===== config.mk =====
export PLATFORM = ihp-sg13g2
export DESIGN_NAME = core_input_writer_flat
export DESIGN_NICKNAME = d
export VERILOG_FILES = /design/src/rtl/core_input_writer_pkg.sv /design/src/rtl/core_inputs_ifc.sv /design/src/rtl/core_input_shadow_buffer.sv /design/src/rtl/core_input_writer.sv /design/src/flat_wrapper.sv
export SDC_FILE = /design/constraint.sdc
export NUM_CORES = 2
export LEC_CHECK = 0
export BUFFER_PORTS_ARGS = -buffer_cell sg13g2_buf_2
export CAP_MARGIN = 40
export CORE_MARGIN = 18
export CORE_UTILIZATION = 58
export CTS_CLUSTER_SIZE = 5
export DETAILED_ROUTE_END_ITERATION = 8
export HOLD_SLACK_MARGIN = 0.08
export PLACE_DENSITY = 0.83
export SKIP_CTS_REPAIR_TIMING = 1
export SYNTH_ARGS = -nofsm -noshare
export SYNTH_HDL_FRONTEND = slang
export SYNTH_HIERARCHICAL = 1
export SYNTH_SLANG_ARGS = --single-unit
export TNS_END_PERCENT = 100

===== constraint.sdc =====
create_clock -name clk -period 1.5 [get_ports clk]
set_input_delay 0.15 -clock clk [delete_from_list [all_inputs] [get_ports clk]]
set_output_delay 0.15 -clock clk [all_outputs]
set_load 0.02 [all_outputs]

===== src/rtl/core_input_writer_pkg.sv =====
// Shared SHA job-input definitions: job byte layout, the core-facing hash state and
// the writer FSM encoding.
package core_input_writer_pkg;

  localparam int unsigned JOB_BYTES      = 44;
  localparam int unsigned MIDSTATE_BYTES = 32;
  localparam int unsigned W1_OFF         = 32;
  localparam int unsigned W2_OFF         = 36;
  localparam int unsigned W3_OFF         = 40;

  // Byte index width; covers any job up to 64 bytes.
  localparam int unsigned IDX_W = 6;

  typedef struct packed {
    logic [31:0] a;
    logic [31:0] b;
    logic [31:0] c;
    logic [31:0] d;
    logic [31:0] e;
    logic [31:0] f;
    logic [31:0] g;
    logic [31:0] h;
  } HashState;

  typedef enum logic [1:0] {
    StIdle,
    StLoad,
    StIssue
  } writer_state_e;

  // The first byte received lands in the most significant position.
  function automatic logic [31:0] be_word(input logic [7:0] b0, input logic [7:0] b1,
                                          input logic [7:0] b2, input logic [7:0] b3);
    return {b0, b1, b2, b3};
  endfunction

endpackage


===== src/rtl/core_inputs_ifc.sv =====
// Bundle of job inputs presented to a hashing core; the writer drives, the core reads.
interface coreInputsIfc;

  logic                            valid;
  logic                            newblock;
  core_input_writer_pkg::HashState hashstate;
  logic [31:0]                     w1;
  logic [31:0]                     w2;
  logic [31:0]                     w3;

  modport writer (
    output valid,
    output newblock,
    output hashstate,
    output w1,
    output w2,
    output w3
  );

  modport reader (
    input valid,
    input newblock,
    input hashstate,
    input w1,
    input w2,
    input w3
  );

endinterface


===== src/rtl/core_input_shadow_buffer.sv =====
// Byte-addressed staging storage for one job while it streams in from the host.
module core_input_shadow_buffer
  import core_input_writer_pkg::*;
#(
  parameter int unsigned NumBytes = JOB_BYTES
) (
  input  logic                     clk,
  input  logic                     rst,
  input  logic                     clear_i,
  input  logic                     wr_en_i,
  input  logic [IDX_W-1:0]         wr_idx_i,
  input  logic [7:0]               wr_data_i,
  output logic [NumBytes-1:0][7:0] bytes_o
);

  logic [NumBytes-1:0][7:0] mem_q;
  logic [NumBytes-1:0][7:0] mem_d;

  always_comb begin
    mem_d = mem_q;
    if (clear_i) begin
      mem_d = '0;
    end else if (wr_en_i && (32'(wr_idx_i) < NumBytes)) begin
      mem_d[wr_idx_i] = wr_data_i;
    end
  end

  always_ff @(posedge clk) begin
    if (rst) begin
      mem_q <= '0;
    end else begin
      mem_q <= mem_d;
    end
  end

  assign bytes_o = mem_q;

endmodule


===== src/rtl/core_input_writer.sv =====
// Collects a job byte stream into a shadow buffer and hands complete jobs to the core
// in a single cycle, pulsing newblock so the core restarts on the new job.
module core_input_writer #(
  parameter int unsigned JOB_BYTES = core_input_writer_pkg::JOB_BYTES
) (
  input  logic         clk,
  input  logic         rst,
  input  logic [7:0]   data_i,
  input  logic         data_valid_i,
  output logic         data_ready_o,
  input  logic         abort_i,
  coreInputsIfc.writer out,
  output logic [15:0]  jobs_issued_o
);

  import core_input_writer_pkg::*;

  localparam logic [IDX_W-1:0] LastIdx = IDX_W'(JOB_BYTES - 1);

  writer_state_e state_q, state_d;
  logic [IDX_W-1:0] idx_q, idx_d;
  logic [15:0]      jobs_q, jobs_d;

  logic accept;
  logic buf_wr;
  logic buf_clr;
  logic issue;

  logic [JOB_BYTES-1:0][7:0] job_bytes;

  logic [8*MIDSTATE_BYTES-1:0] hs_flat;
  HashState                    hs_new;
  logic [31:0]                 w1_new, w2_new, w3_new;

  HashState    hs_q;
  logic [31:0] w1_q, w2_q, w3_q;
  logic        valid_q;
  logic        newblock_q;

  core_input_shadow_buffer #(
    .NumBytes(JOB_BYTES)
  ) u_shadow (
    .clk      (clk),
    .rst      (rst),
    .clear_i  (buf_clr),
    .wr_en_i  (buf_wr),
    .wr_idx_i (idx_q),
    .wr_data_i(data_i),
    .bytes_o  (job_bytes)
  );

  // Unpack the buffered job into core words; only sampled on issue.
  always_comb begin
    hs_flat = '0;
    for (int unsigned i = 0; i < MIDSTATE_BYTES / 4; i++) begin
      hs_flat[8*MIDSTATE_BYTES-1-32*i -: 32] = be_word(job_bytes[4*i], job_bytes[4*i+1],
                                                       job_bytes[4*i+2], job_bytes[4*i+3]);
    end
    hs_new = HashState'(hs_flat);
    w1_new = be_word(job_bytes[W1_OFF], job_bytes[W1_OFF+1],
                     job_bytes[W1_OFF+2], job_bytes[W1_OFF+3]);
    w2_new = be_word(job_bytes[W2_OFF], job_bytes[W2_OFF+1],
                     job_bytes[W2_OFF+2], job_bytes[W2_OFF+3]);
    w3_new = be_word(job_bytes[W3_OFF], job_bytes[W3_OFF+1],
                     job_bytes[W3_OFF+2], job_bytes[W3_OFF+3]);
  end

  always_comb begin
    state_d      = state_q;
    idx_d        = idx_q;
    buf_wr       = 1'b0;
    buf_clr      = 1'b0;
    issue        = 1'b0;
    data_ready_o = (state_q != StIssue);
    accept       = data_valid_i && data_ready_o;

    unique case (state_q)
      StIdle: begin
        if (accept) begin
          buf_wr  = 1'b1;
          idx_d   = idx_q + 1'b1;
          state_d = StLoad;
        end
      end
      StLoad: begin
        if (accept) begin
          buf_wr = 1'b1;
          if (idx_q == LastIdx) begin
            idx_d   = '0;
            state_d = StIssue;
          end else begin
            idx_d = idx_q + 1'b1;
          end
        end
      end
      StIssue: begin
        issue   = 1'b1;
        state_d = StIdle;
      end
      default: state_d = StIdle;
    endcase

    // Abort wins over everything, including a pending issue and a same-cycle byte.
    if (abort_i) begin
      state_d = StIdle;
      idx_d   = '0;
      buf_wr  = 1'b0;
      buf_clr = 1'b1;
      issue   = 1'b0;
    end

    jobs_d = issue ? jobs_q + 16'd1 : jobs_q;
  end

  always_ff @(posedge clk) begin
    if (rst) begin
      state_q    <= StIdle;
      idx_q      <= '0;
      jobs_q     <= '0;
      valid_q    <= 1'b0;
      newblock_q <= 1'b0;
      hs_q       <= '0;
      w1_q       <= '0;
      w2_q       <= '0;
      w3_q       <= '0;
    end else begin
      state_q    <= state_d;
      idx_q      <= idx_d;
      jobs_q     <= jobs_d;
      newblock_q <= issue;
      if (issue) begin
        valid_q <= 1'b1;
        hs_q    <= hs_new;
        w1_q    <= w1_new;
        w2_q    <= w2_new;
        w3_q    <= w3_new;
      end
    end
  end

  assign out.valid     = valid_q;
  assign out.newblock  = newblock_q;
  assign out.hashstate = hs_q;
  assign out.w1        = w1_q;
  assign out.w2        = w2_q;
  assign out.w3        = w3_q;
  assign jobs_issued_o = jobs_q;

endmodule


===== src/flat_wrapper.sv =====
// flat-port wrapper written by rule: the top's interface ports become plain ports
module core_input_writer_flat import core_input_writer_pkg::*;
#(
  parameter int unsigned JOB_BYTES = core_input_writer_pkg::JOB_BYTES
)
  (clk, rst, data_i, data_valid_i, data_ready_o, abort_i, jobs_issued_o, out_valid, out_newblock, out_hashstate, out_w1, out_w2, out_w3);
  coreInputsIfc out_i ();
  input  logic clk;
  input  logic rst;
  input  logic [7:0] data_i;
  input  logic data_valid_i;
  output logic data_ready_o;
  input  logic abort_i;
  output logic [15:0] jobs_issued_o;
  output wire logic [$bits(out_i.valid)-1:0] out_valid;
  output wire logic [$bits(out_i.newblock)-1:0] out_newblock;
  output wire logic [$bits(out_i.hashstate)-1:0] out_hashstate;
  output wire logic [$bits(out_i.w1)-1:0] out_w1;
  output wire logic [$bits(out_i.w2)-1:0] out_w2;
  output wire logic [$bits(out_i.w3)-1:0] out_w3;
  assign out_valid = out_i.valid;
  assign out_newblock = out_i.newblock;
  assign out_hashstate = out_i.hashstate;
  assign out_w1 = out_i.w1;
  assign out_w2 = out_i.w2;
  assign out_w3 = out_i.w3;
  core_input_writer #(.JOB_BYTES(JOB_BYTES)) u_core (.clk(clk), .rst(rst), .data_i(data_i), .data_valid_i(data_valid_i), .data_ready_o(data_ready_o), .abort_i(abort_i), .out(out_i), .jobs_issued_o(jobs_issued_o));
endmodule

===== ihp-sg13g2_excerpts/config.mk =====
# From ihp-sg13g2/config.mk (excerpt)
# A value set with ?= is a default, which the design's own settings replace.
export DONT_USE_CELLS += \
sg13g2_lgcp_1 \
sg13g2_sighold \
sg13g2_slgcp_1 \
sg13g2_dfrbp_2
export IO_PLACER_V ?= Metal2
export IO_PLACER_H ?= Metal3
export MIN_ROUTING_LAYER    ?= Metal2
export MAX_ROUTING_LAYER    ?= Metal5

===== ihp-sg13g2_excerpts/tech.lef =====
# From ihp-sg13g2/lef/sg13g2_tech.lef (excerpt)
LAYER Metal2
  TYPE ROUTING ;
  DIRECTION VERTICAL ;
  PITCH 0.48 ;
  WIDTH 0.20 ;
END Metal2
LAYER Metal3
  TYPE ROUTING ;
  DIRECTION HORIZONTAL ;
  PITCH 0.42 ;
  WIDTH 0.20 ;
END Metal3
LAYER Metal4
  TYPE ROUTING ;
  DIRECTION VERTICAL ;
  PITCH 0.48 ;
  WIDTH 0.20 ;
END Metal4
LAYER Metal5
  TYPE ROUTING ;
  DIRECTION HORIZONTAL ;
  PITCH 0.42 ;
  WIDTH 0.20 ;
END Metal5
# From ihp-sg13g2/lef/sg13g2_stdcell.lef (excerpt)
SITE CoreSite
  CLASS CORE ;
  SIZE 0.48 BY 3.78 ;
END CoreSite

===== ihp-sg13g2_excerpts/setRC.tcl =====
# From ihp-sg13g2/setRC.tcl (excerpt)
# Resistance in kohm and capacitance in pF, per um of wire. Final timing uses extracted values instead.
set_layer_rc -layer Metal2 -resistance 2.53519E-03 -capacitance 1.69121E-04
set_layer_rc -layer Metal3 -resistance 1.54329E-03 -capacitance 1.82832E-04
set_layer_rc -layer Metal4 -resistance 6.31424E-04 -capacitance 1.66454E-04
set_layer_rc -layer Metal5 -resistance 6.84051E-04 -capacitance 8.57431E-05
set_wire_rc -signal -resistance 2.07259E-03 -capacitance 1.73072E-04
set_wire_rc -clock -resistance 2.48603E-03 -capacitance 1.44812E-04

===== ihp-sg13g2_excerpts/cells.lib =====
/* Excerpt of the cell library that the flow read, with its values unchanged. Cells: for some kinds
   of gate, the type with the most instances after synthesis. It also covers part of the worst setup
   path after synthesis. Some of that path's arcs have their delay table, with only the index points
   near the path's slews and loads. Other cells, attributes and tables are omitted. */
/* ihp-sg13g2/lib/sg13g2_stdcell_typ_1p20V_25C.lib */
library (sg13g2_stdcell_typ_1p20V_25C) {
  delay_model : table_lookup;
  capacitive_load_unit (1,pf);
  leakage_power_unit : "1pW";
  time_unit : "1ns";
  voltage_unit : "1V";
  nom_temperature : 25;
  nom_voltage : 1.2;
  operating_conditions (sg13g2_stdcell_typ_1p20V_25C) {
    process : 1;
    temperature : 25;
    voltage : 1.2;
  }
  lu_table_template (TIMING_DELAY_7x7ds1) {
    variable_1 : input_net_transition;
    variable_2 : total_output_net_capacitance;
  }
  cell (sg13g2_and2_1) {
    area : 9.072;
    cell_leakage_power : 137.61;
    pin (X) {
      direction : "output";
      function : "(A*B)";
    }
    pin (A) {
      direction : "input";
      capacitance : 0.00254256;
    }
    pin (B) {
      direction : "input";
      capacitance : 0.00253612;
    }
  }
  cell (sg13g2_and4_1) {
    area : 14.5152;
    pin (X) {
      direction : "output";
      function : "(A*B*C*D)";
      timing () {
        related_pin : "C";
        timing_sense : positive_unate;
        timing_type : combinational;
        cell_rise (TIMING_DELAY_7x7ds1) {
          index_1 ("0.0186, 0.0966, 0.174");
          index_2 ("0.001, 0.0234, 0.039");
          values ( \
            "0.135677, 0.218892, 0.264012", \
            "0.163985, 0.247489, 0.292928", \
            "0.185561, 0.270213, 0.315775" \
          );
        }
      }
    }
    pin (A) {
      direction : "input";
      capacitance : 0.00236977;
    }
    pin (B) {
      direction : "input";
      capacitance : 0.00249579;
    }
    pin (C) {
      direction : "input";
      capacitance : 0.00249119;
    }
    pin (D) {
      direction : "input";
      capacitance : 0.00249915;
    }
  }
  cell (sg13g2_buf_4) {
    area : 14.5152;
    pin (X) {
      direction : "output";
      function : "A";
      timing () {
        related_pin : "A";
        timing_sense : positive_unate;
        timing_type : combinational;
        cell_rise (TIMING_DELAY_7x7ds1) {
          index_1 ("0.0186, 0.0966");
          index_2 ("0.001, 0.0936");
          values ( \
            "0.0708627, 0.146472", \
            "0.112562, 0.189354" \
          );
        }
      }
    }
    pin (A) {
      direction : "input";
      capacitance : 0.00370215;
    }
  }
  cell (sg13g2_dfrbpq_1) {
    area : 48.9888;
    cell_leakage_power : 510.516;
    pin (Q) {
      direction : "output";
      function : "IQ";
      timing () {
        related_pin : "CLK";
        timing_sense : non_unate;
        timing_type : rising_edge;
        cell_fall (TIMING_DELAY_7x7ds1) {
          index_1 ("0.0186, 0.0966, 0.174");
          index_2 ("0.001, 0.0234, 0.039");
          values ( \
            "0.154285, 0.209118, 0.243731", \
            "0.191894, 0.246853, 0.281603", \
            "0.217177, 0.272107, 0.306819" \
          );
        }
      }
    }
    pin (CLK) {
      direction : "input";
      capacitance : 0.00276968;
    }
    pin (D) {
      direction : "input";
      capacitance : 0.00141962;
    }
    pin (RESET_B) {
      direction : "input";
      capacitance : 0.00508666;
    }
    ff (IQ,IQN) {
      clear : "RESET_B'";
      clocked_on : "CLK";
      next_state : "D";
    }
  }
  cell (sg13g2_nand2_1) {
    area : 7.2576;
    cell_leakage_power : 81.2456;
    pin (Y) {
      direction : "output";
      function : "!(A*B)";
    }
    pin (A) {
      direction : "input";
      capacitance : 0.00288593;
    }
    pin (B) {
      direction : "input";
      capacitance : 0.00297812;
    }
  }
  cell (sg13g2_nor2b_2) {
    area : 12.7008;
    pin (Y) {
      direction : "output";
      function : "!(A+!B_N)";
      timing () {
        related_pin : "B_N";
        timing_sense : positive_unate;
        timing_type : combinational;
        cell_rise (TIMING_DELAY_7x7ds1) {
          index_1 ("0.0186, 0.0966");
          index_2 ("0.001, 0.0468");
          values ( \
            "0.0785573, 0.213982", \
            "0.116584, 0.252127" \
          );
        }
      }
    }
    pin (A) {
      direction : "input";
      capacitance : 0.00567165;
    }
    pin (B_N) {
      direction : "input";
      capacitance : 0.00268047;
    }
  }
}

# After elaboration in Yosys (flattened, before gate mapping)
# Cells that the tools add are included.
[totals]
register_bits = 730
in_bits = 12
elab_cells = 99
[classes]
n_addsub = 2
n_lt_le_gt_ge = 3
n_eq_ne = 7
mux = 17
reduce_logical = 10
[op_table]
columns = ["operator", "count"]
rows = [
  ["352-bit bitwise mux", 1],
  ["8-bit demux with 6-bit select", 1],
  ["6-bit 2-to-1 mux", 3],
  ["16-bit by 1-bit adder with 16-bit output, second input constant", 1],
  ["6-bit one-hot mux with 2 select lines", 1],
  ["8-bit 2-to-1 mux", 1],
  ["6-bit by 7-bit less-than comparator with 1-bit output, second input constant", 1],
  ["6-bit by 1-bit adder with 6-bit output, second input constant", 1],
  ["6-bit == test, second input constant", 1],
  ["6-bit by 1-bit greater-or-equal comparator with 1-bit output, second input constant", 1],
  ["6-bit less-than comparator, second input constant", 1],
  ["1-bit 2-to-1 mux", 6],
  ["2-bit 2-to-1 mux", 3],
  ["2-bit by 1-bit inequality test with 1-bit output, second input constant", 3],
  ["3-bit AND reduction", 2],
  ["2-bit OR reduction", 3],
  ["2-bit one-hot mux with 2 select lines", 1],
  ["1-bit logical AND", 3],
  ["2-bit by 1-bit == test with 1-bit output, second input constant", 1],
  ["2-bit == test, second input constant", 1],
  ["2-bit zero test", 1],
  ["2-bit inequality test, second input constant", 1],
  ["2-bit nonzero test", 1],
]

# Logic depth before layout (Yosys ltp)
[logic_depth]
depth_word = 6
depth_mapped = 8
depth_no_buf = 5

# By module
# Netlist, hierarchy kept.
[by_module_without_submodules]
columns = ["module", "n_inst", "cells_each", "area_per_inst_um2"]
rows = [
  ["core_input_shadow_buffer", 1, 1264, 29638.2],
  ["core_input_writer", 1, 1671, 29514.8],
]

# Least setup slack after synthesis
# No wires, ideal clock.
[synth_timing]
path_kind = "flip-flop to flip-flop"
startpoint = "register u_core.state_q[1]"
endpoint = "register u_core.u_shadow.mem_q, in the netlist u_core/u_shadow/bytes_o[24]"
setup_time_ps = 122
arrival_time_ps = 1045
t_required_ps = 1378
setup_slack_ps = 333
path_stages_with_launch = 8
n_path_buf = 2
period_less_slack_ps = 1167
path_cell_list = "dfrbpq_1 nand2b_1 nor2_1 nor2b_2 buf_4 and4_1 buf_2 mux2_1"
[synth_via]
elab_chain_len = 6
[synth_lines]
columns = ["element", "line", "source"]
rows = [
  ["start, declared", "core_input_writer.sv:20", "writer_state_e state_q, state_d;"],
  ["start signal, assigned", "core_input_writer.sv:117", "state_q <= StIdle;"],
  ["start signal, assigned", "core_input_writer.sv:127", "state_q <= state_d;"],
  ["2-bit inequality test", "core_input_writer.sv:74", "data_ready_o = (state_q != StIssue);"],
  ["1-bit logical AND", "core_input_writer.sv:75", "accept = data_valid_i && data_ready_o;"],
  ["1-bit 2-to-1 mux", "core_input_writer.sv:79, core_input_writer.sv:86", ""],
  ["1-bit 2-to-1 mux *", "-", ""],
  ["1-bit 2-to-1 mux *", "core_input_writer.sv:104", "if (abort_i) begin"],
  ["via u_core.buf_wr", "core_input_writer.sv:25", "logic buf_wr;"],
  ["1-bit logical AND *", "core_input_shadow_buffer.sv:23", "end else if (wr_en_i && (32'(wr_idx_i) < NumBytes)) begin"],
  ["end signal, assigned", "core_input_shadow_buffer.sv:32", "mem_q <= mem_d;"],
  ["end, declared", "core_input_shadow_buffer.sv:16", "logic [NumBytes-1:0][7:0] mem_q;"],
]
# Mark *: on every way through the listed nets, which the timed path passes. The rest lies on a longest branch.
# A chain may end at the register's enable or synchronous reset.

# Worst setup path in the final report
[layout_timing]
startpoint = "input port abort_i"
endpoint = "register u_core.u_shadow.mem_q, in the netlist u_core/u_shadow/bytes_o[102]"
[layout_via]
elab_chain_len = 2
[layout_lines]
columns = ["element", "line", "source"]
rows = [
  ["start, declared", "flat_wrapper.sv:13", "input logic abort_i;"],
  ["1-bit 2-to-1 mux", "core_input_writer.sv:104", ""],
  ["2-bit OR reduction (no line) / 1-bit logical AND (equally long branches)", "-", ""],
]
# Parallel ways exist; a longest one is shown, timed or not.

# The excerpt's cells in the synthesized netlist
[synth_cell_usage]
columns = ["lib_cell", "count", "total_area_um2"]
rows = [
  ["dfrbpq_1", 730, 35761.8],
  ["nand2_1", 713, 5174.7],
  ["and2_1", 364, 3302.2],
  ["buf_4", 64, 929.0],
  ["nor2b_2", 5, 63.5],
  ["and4_1", 1, 14.5],
  ["other types (29)", 1058, 13907.4],
  ["all cells", 2935, 59153.1],
]

# Cell delays on the worst setup path before layout
# No wires, ideal clock.
[synth_launch]
path_kind = "flip-flop to flip-flop"
launch_clock_arrival_ns = 0.0000
[synth_arcs]
columns = ["lib_cell", "pins", "edge_in_out", "in_slew_ns", "output_load_pF", "cell_delay_ns"]
rows = [
  ["dfrbpq_1", "CLK->Q", "rise->fall", 0.0000, 0.0110, 0.1698],
  ["nand2b_1", "A_N->Y", "fall->fall", 0.0432, 0.0122, 0.1211],
  ["nor2_1", "B->Y", "fall->rise", 0.0838, 0.0053, 0.0821],
  ["nor2b_2", "B_N->Y", "rise->rise", 0.0736, 0.0039, 0.1138],
  ["buf_4", "A->X", "rise->rise", 0.0449, 0.0294, 0.1082],
  ["and4_1", "C->X", "rise->rise", 0.0469, 0.0027, 0.1521],
  ["buf_2", "A->X", "rise->rise", 0.0382, 0.0408, 0.1266],
  ["mux2_1", "S->X", "rise->fall", 0.0926, 0.0014, 0.1715],
]
[synth_path_end]
arrival_time_ns = 1.0454
t_required_ns = 1.3781
setup_slack_ns = 0.3327

==> results_dict.tcl <==
set metrics [dict create \
    run_status "finished with violations" \
    violations "fanout limit" \
    crit_chain "dlygate4sd3_1, buf_2, nor2_1, buf_1, buf_8, buf_1, buf_1, and2_1, mux2_1" \
    grt_pass1_vias 25677 \
    yosys-top-cells-count "dfrbpq_1, nand2_1, and2_1" \
    clk_latency_ns 0.41 \
    yosysTopAreaCellShare 0.605 \
    ant_nets 0 \
    antenna_found_initial 0 \
    max_stage_delay_ns 0.37 \
    drt-wirelength-per-cell_um 30.0 \
    cts_tree "built" \
    cts_root_buf "buf_16" \
    grt_overflow 0 \
    dp_worst_setup_slack_ns -0.00507 \
    max_cap_viol_count 0 \
    drv_fanout 1 \
    setup_viol 0 \
    layoutNonFillerInstCount 4412 \
    fin_skew_ns 0.0130 \
    syn2layout_area_growth_pct 31.1 \
    yosysMostFrequentCell "dfrbpq_1" \
    cpMostUsedCell "buf_1" \
    yosysSeqAreaShare 0.605 \
    dpl.cell_count 4191 \
    end_kind "register" \
    drt_pre_antenna_iters 5 \
    drc 0 \
    vias_per_cell 5.54 \
    slowest_stage "dlygate4sd3_1" \
    metal3_length_um 61700 \
    synth_area_per_cell_um2 20.2 \
    ys_warn_count 5 \
    place_congestion 0.564 \
    clock_path_buffers 4 \
    die_w_um 355 \
    crit_arrival_ns 1.73 \
    timing.fmax_mhz 693 \
    hp-class "input port to register" \
    synthCells 2935 \
    grt_pass1_wl_um 198000 \
    route.metal4.wl_um 3770 \
    synth_area_leaders "dfrbpq_1, mux2_1, nand2_1, and2_1, a21oi_1" \
    worst_slack_ns 0.0572 \
    dp_hpwl_um 92800 \
    clock_sinks 730 \
    synth_cell_types 35 \
    fp.dieH_um 355 \
    h-tree-depth 5 \
    worstPathRequired_ns 1.78 \
    grt_max_degree 17 \
    swShare 0.149 \
    io_pins 383 \
    vias 24423 \
    p_clk_frac 0.506 \
    cts_buffers 195 \
    ir_worst_vdd_mv 22.5 \
    grt_usage 0.135 \
    p_sw_mw 8.22 \
    drive_gt1_frac 0.168 \
    cp_max_fo 8 \
    portBuffers 382 \
    pwr-share-comb 0.014 \
    wl_um 132000 \
    worst_pin_slew_ns 0.416 \
    synthFlopType "dfrbpq_1" \
    fin_setup_tns_ns 0 \
    drt-metal2-wl_um 66900 \
    taps 0 \
    path_clk_slew_ns 0.02 \
    synth-seq-cells 730 \
    path_class "input port to register" \
    row_count 84 \
    finalCritPeriodShare 0.962 \
    diodes 0 \
    p_per_area_nw_per_um2 709 \
    start_kind "input port" \
    hold_violations 0 \
    nets 4412 \
    fin_util 0.767 \
    dieArea_um2 126000 \
    design.core.area_um2 101000 \
    synth_area_um2 59200 \
    p_leak_nw 2170 \
    drtIter0Drc 1417 \
    slew_violations 0 \
    internal-power_mw 46.8 \
    sequentialPowerShare 0.480 \
    synth_top_area_cell "dfrbpq_1" \
    initial_core_util 0.585 \
    finalCriticalPeriod_ns 1.44 \
    relSlewSlack 0.834 \
]
-- cells in the final DEF, fill, tap and decap left out, types with 3 or more instances in the layout --
cell type,netlist,layout
a21oi_1,358,358
and2_1,364,364
buf_1,53,290
buf_16,2,209
buf_2,85,469
buf_4,64,17
buf_8,64,28
dfrbpq_1,730,730
dlygate4sd3_1,0,4
inv_1,6,6
mux2_1,357,357
nand2_1,713,713
nand2b_1,5,4
nand3_1,13,13
nand4_1,37,37
nor2_1,23,23
nor2_2,3,3
nor2b_1,6,6
nor2b_2,5,5
nor3_1,4,4
nor3_2,6,6
o21ai_1,7,7
or3_1,3,3
tiehi,2,730
xnor2_1,8,8
xor2_1,4,4
-- path summary, 6_finish.rpt --
kind | startpoint | end | slack (ns) | cells after the start
worst max-delay path | abort_i | u_core/u_shadow/bytes_o[102]$_SDFFE_PP0P_ | 0.06 | 9
worst min-delay path | data_i[5] | u_core/u_shadow/bytes_o[309]$_SDFFE_PP0P_ | 0.16 | 4
worst max register to register | u_core/state_q[1]$_SDFFE_PP0P_ | u_core/u_shadow/bytes_o[98]$_SDFFE_PP0P_ | 0.07 | 7
worst min register to register | u_core/u_shadow/bytes_o[72]$_SDFFE_PP0P_ | u_core/out.hashstate[176]$_SDFFE_PP0P_ | 0.29 | 2
-- power by group through the flow --
stage | registers (mW) | logic [mW] | clock network, mW
2_1_floorplan | 26.6 | 0.504 | 0
3_3_place_gp | 26.6 | 0.682 | 0
3_5_place_dp | 26.6 | 0.688 | 0
4_1_cts | 26.4 | 0.698 | 27.8
5_1_grt | 26.4 | 0.859 | 28.7
6_report | 26.4 | 0.767 | 27.8
-- critical path, delay by kind of cell --
family / cells / cell delay (ns)
buffers and inverters: 6 / 1.23
muxes: 1 / 0.11
and+or+nand+nor: 2 / 0.23
-- cell type report --
| class | instances | area (µm²) |
|---|---|---|
| clock buffers | 209 | 9480 |
| flip-flops and latches | 730 | 35800 |
| fillers | 3675 | 23600 |
| multi-input cells | 1928 | 19700 |
| repair buffers | 808 | 7330 |
| inverters | 7 | 39.9 |
| tie cells | 730 | 5300 |
-- state kept, by name, indices dropped and copies added, names as in the netlist --
name / cells
u_core/out.hashstate: 256
u_core/out.w2: 32
u_core/out.w1: 32
u_core/out.w3: 32
u_core/u_shadow/bytes_o: 352
u_core/out.valid: 1
u_core/state_q: 2
u_core/out.newblock: 1
u_core/jobs_issued_o: 16
u_core/idx_q: 6
-- per-layer routing --
metal,vias up,GRT usage,share of wire
Metal5,-,0.000350,0.00094
Metal4,8,0.00382,0.028
Metal3,625,0.226,0.47
Metal2,11329,0.318,0.51
Metal1,12461,-,-
-- kinds of logic after synthesis --
| group | count (synthesis) | share of synthesized area |
|---|---|---|
| xor gates and xnor gates | 12 | 0.00294 |
| AOI/OAI and AO/OA | 365 | 0.0560 |
| other | 2 | 0.000245 |
| buffers and inverters | 275 | 0.0630 |
| and+or+nand+nor | 1194 | 0.164 |
| muxes | 357 | 0.110 |
| DFF | 730 | 0.605 |
-- through the flow --
| stage | hold WS, ns | instance area (µm²) | power (mW) |
|---|---|---|---|
| 6_report | 0.157 | 77600 | 55.0 |
| 5_1_grt | 0.0957 | 77600 | 55.9 |
| 4_1_cts | -0.0251 | 77400 | 55.0 |
| 3_5_place_dp | 0.284 | 67900 | 27.3 |
| 3_3_place_gp | 0.266 | 67900 | 27.3 |
| 2_1_floorplan | 0.259 | 64400 | 27.1 |
No activity file was read; power rests on OpenSTA's default activity.
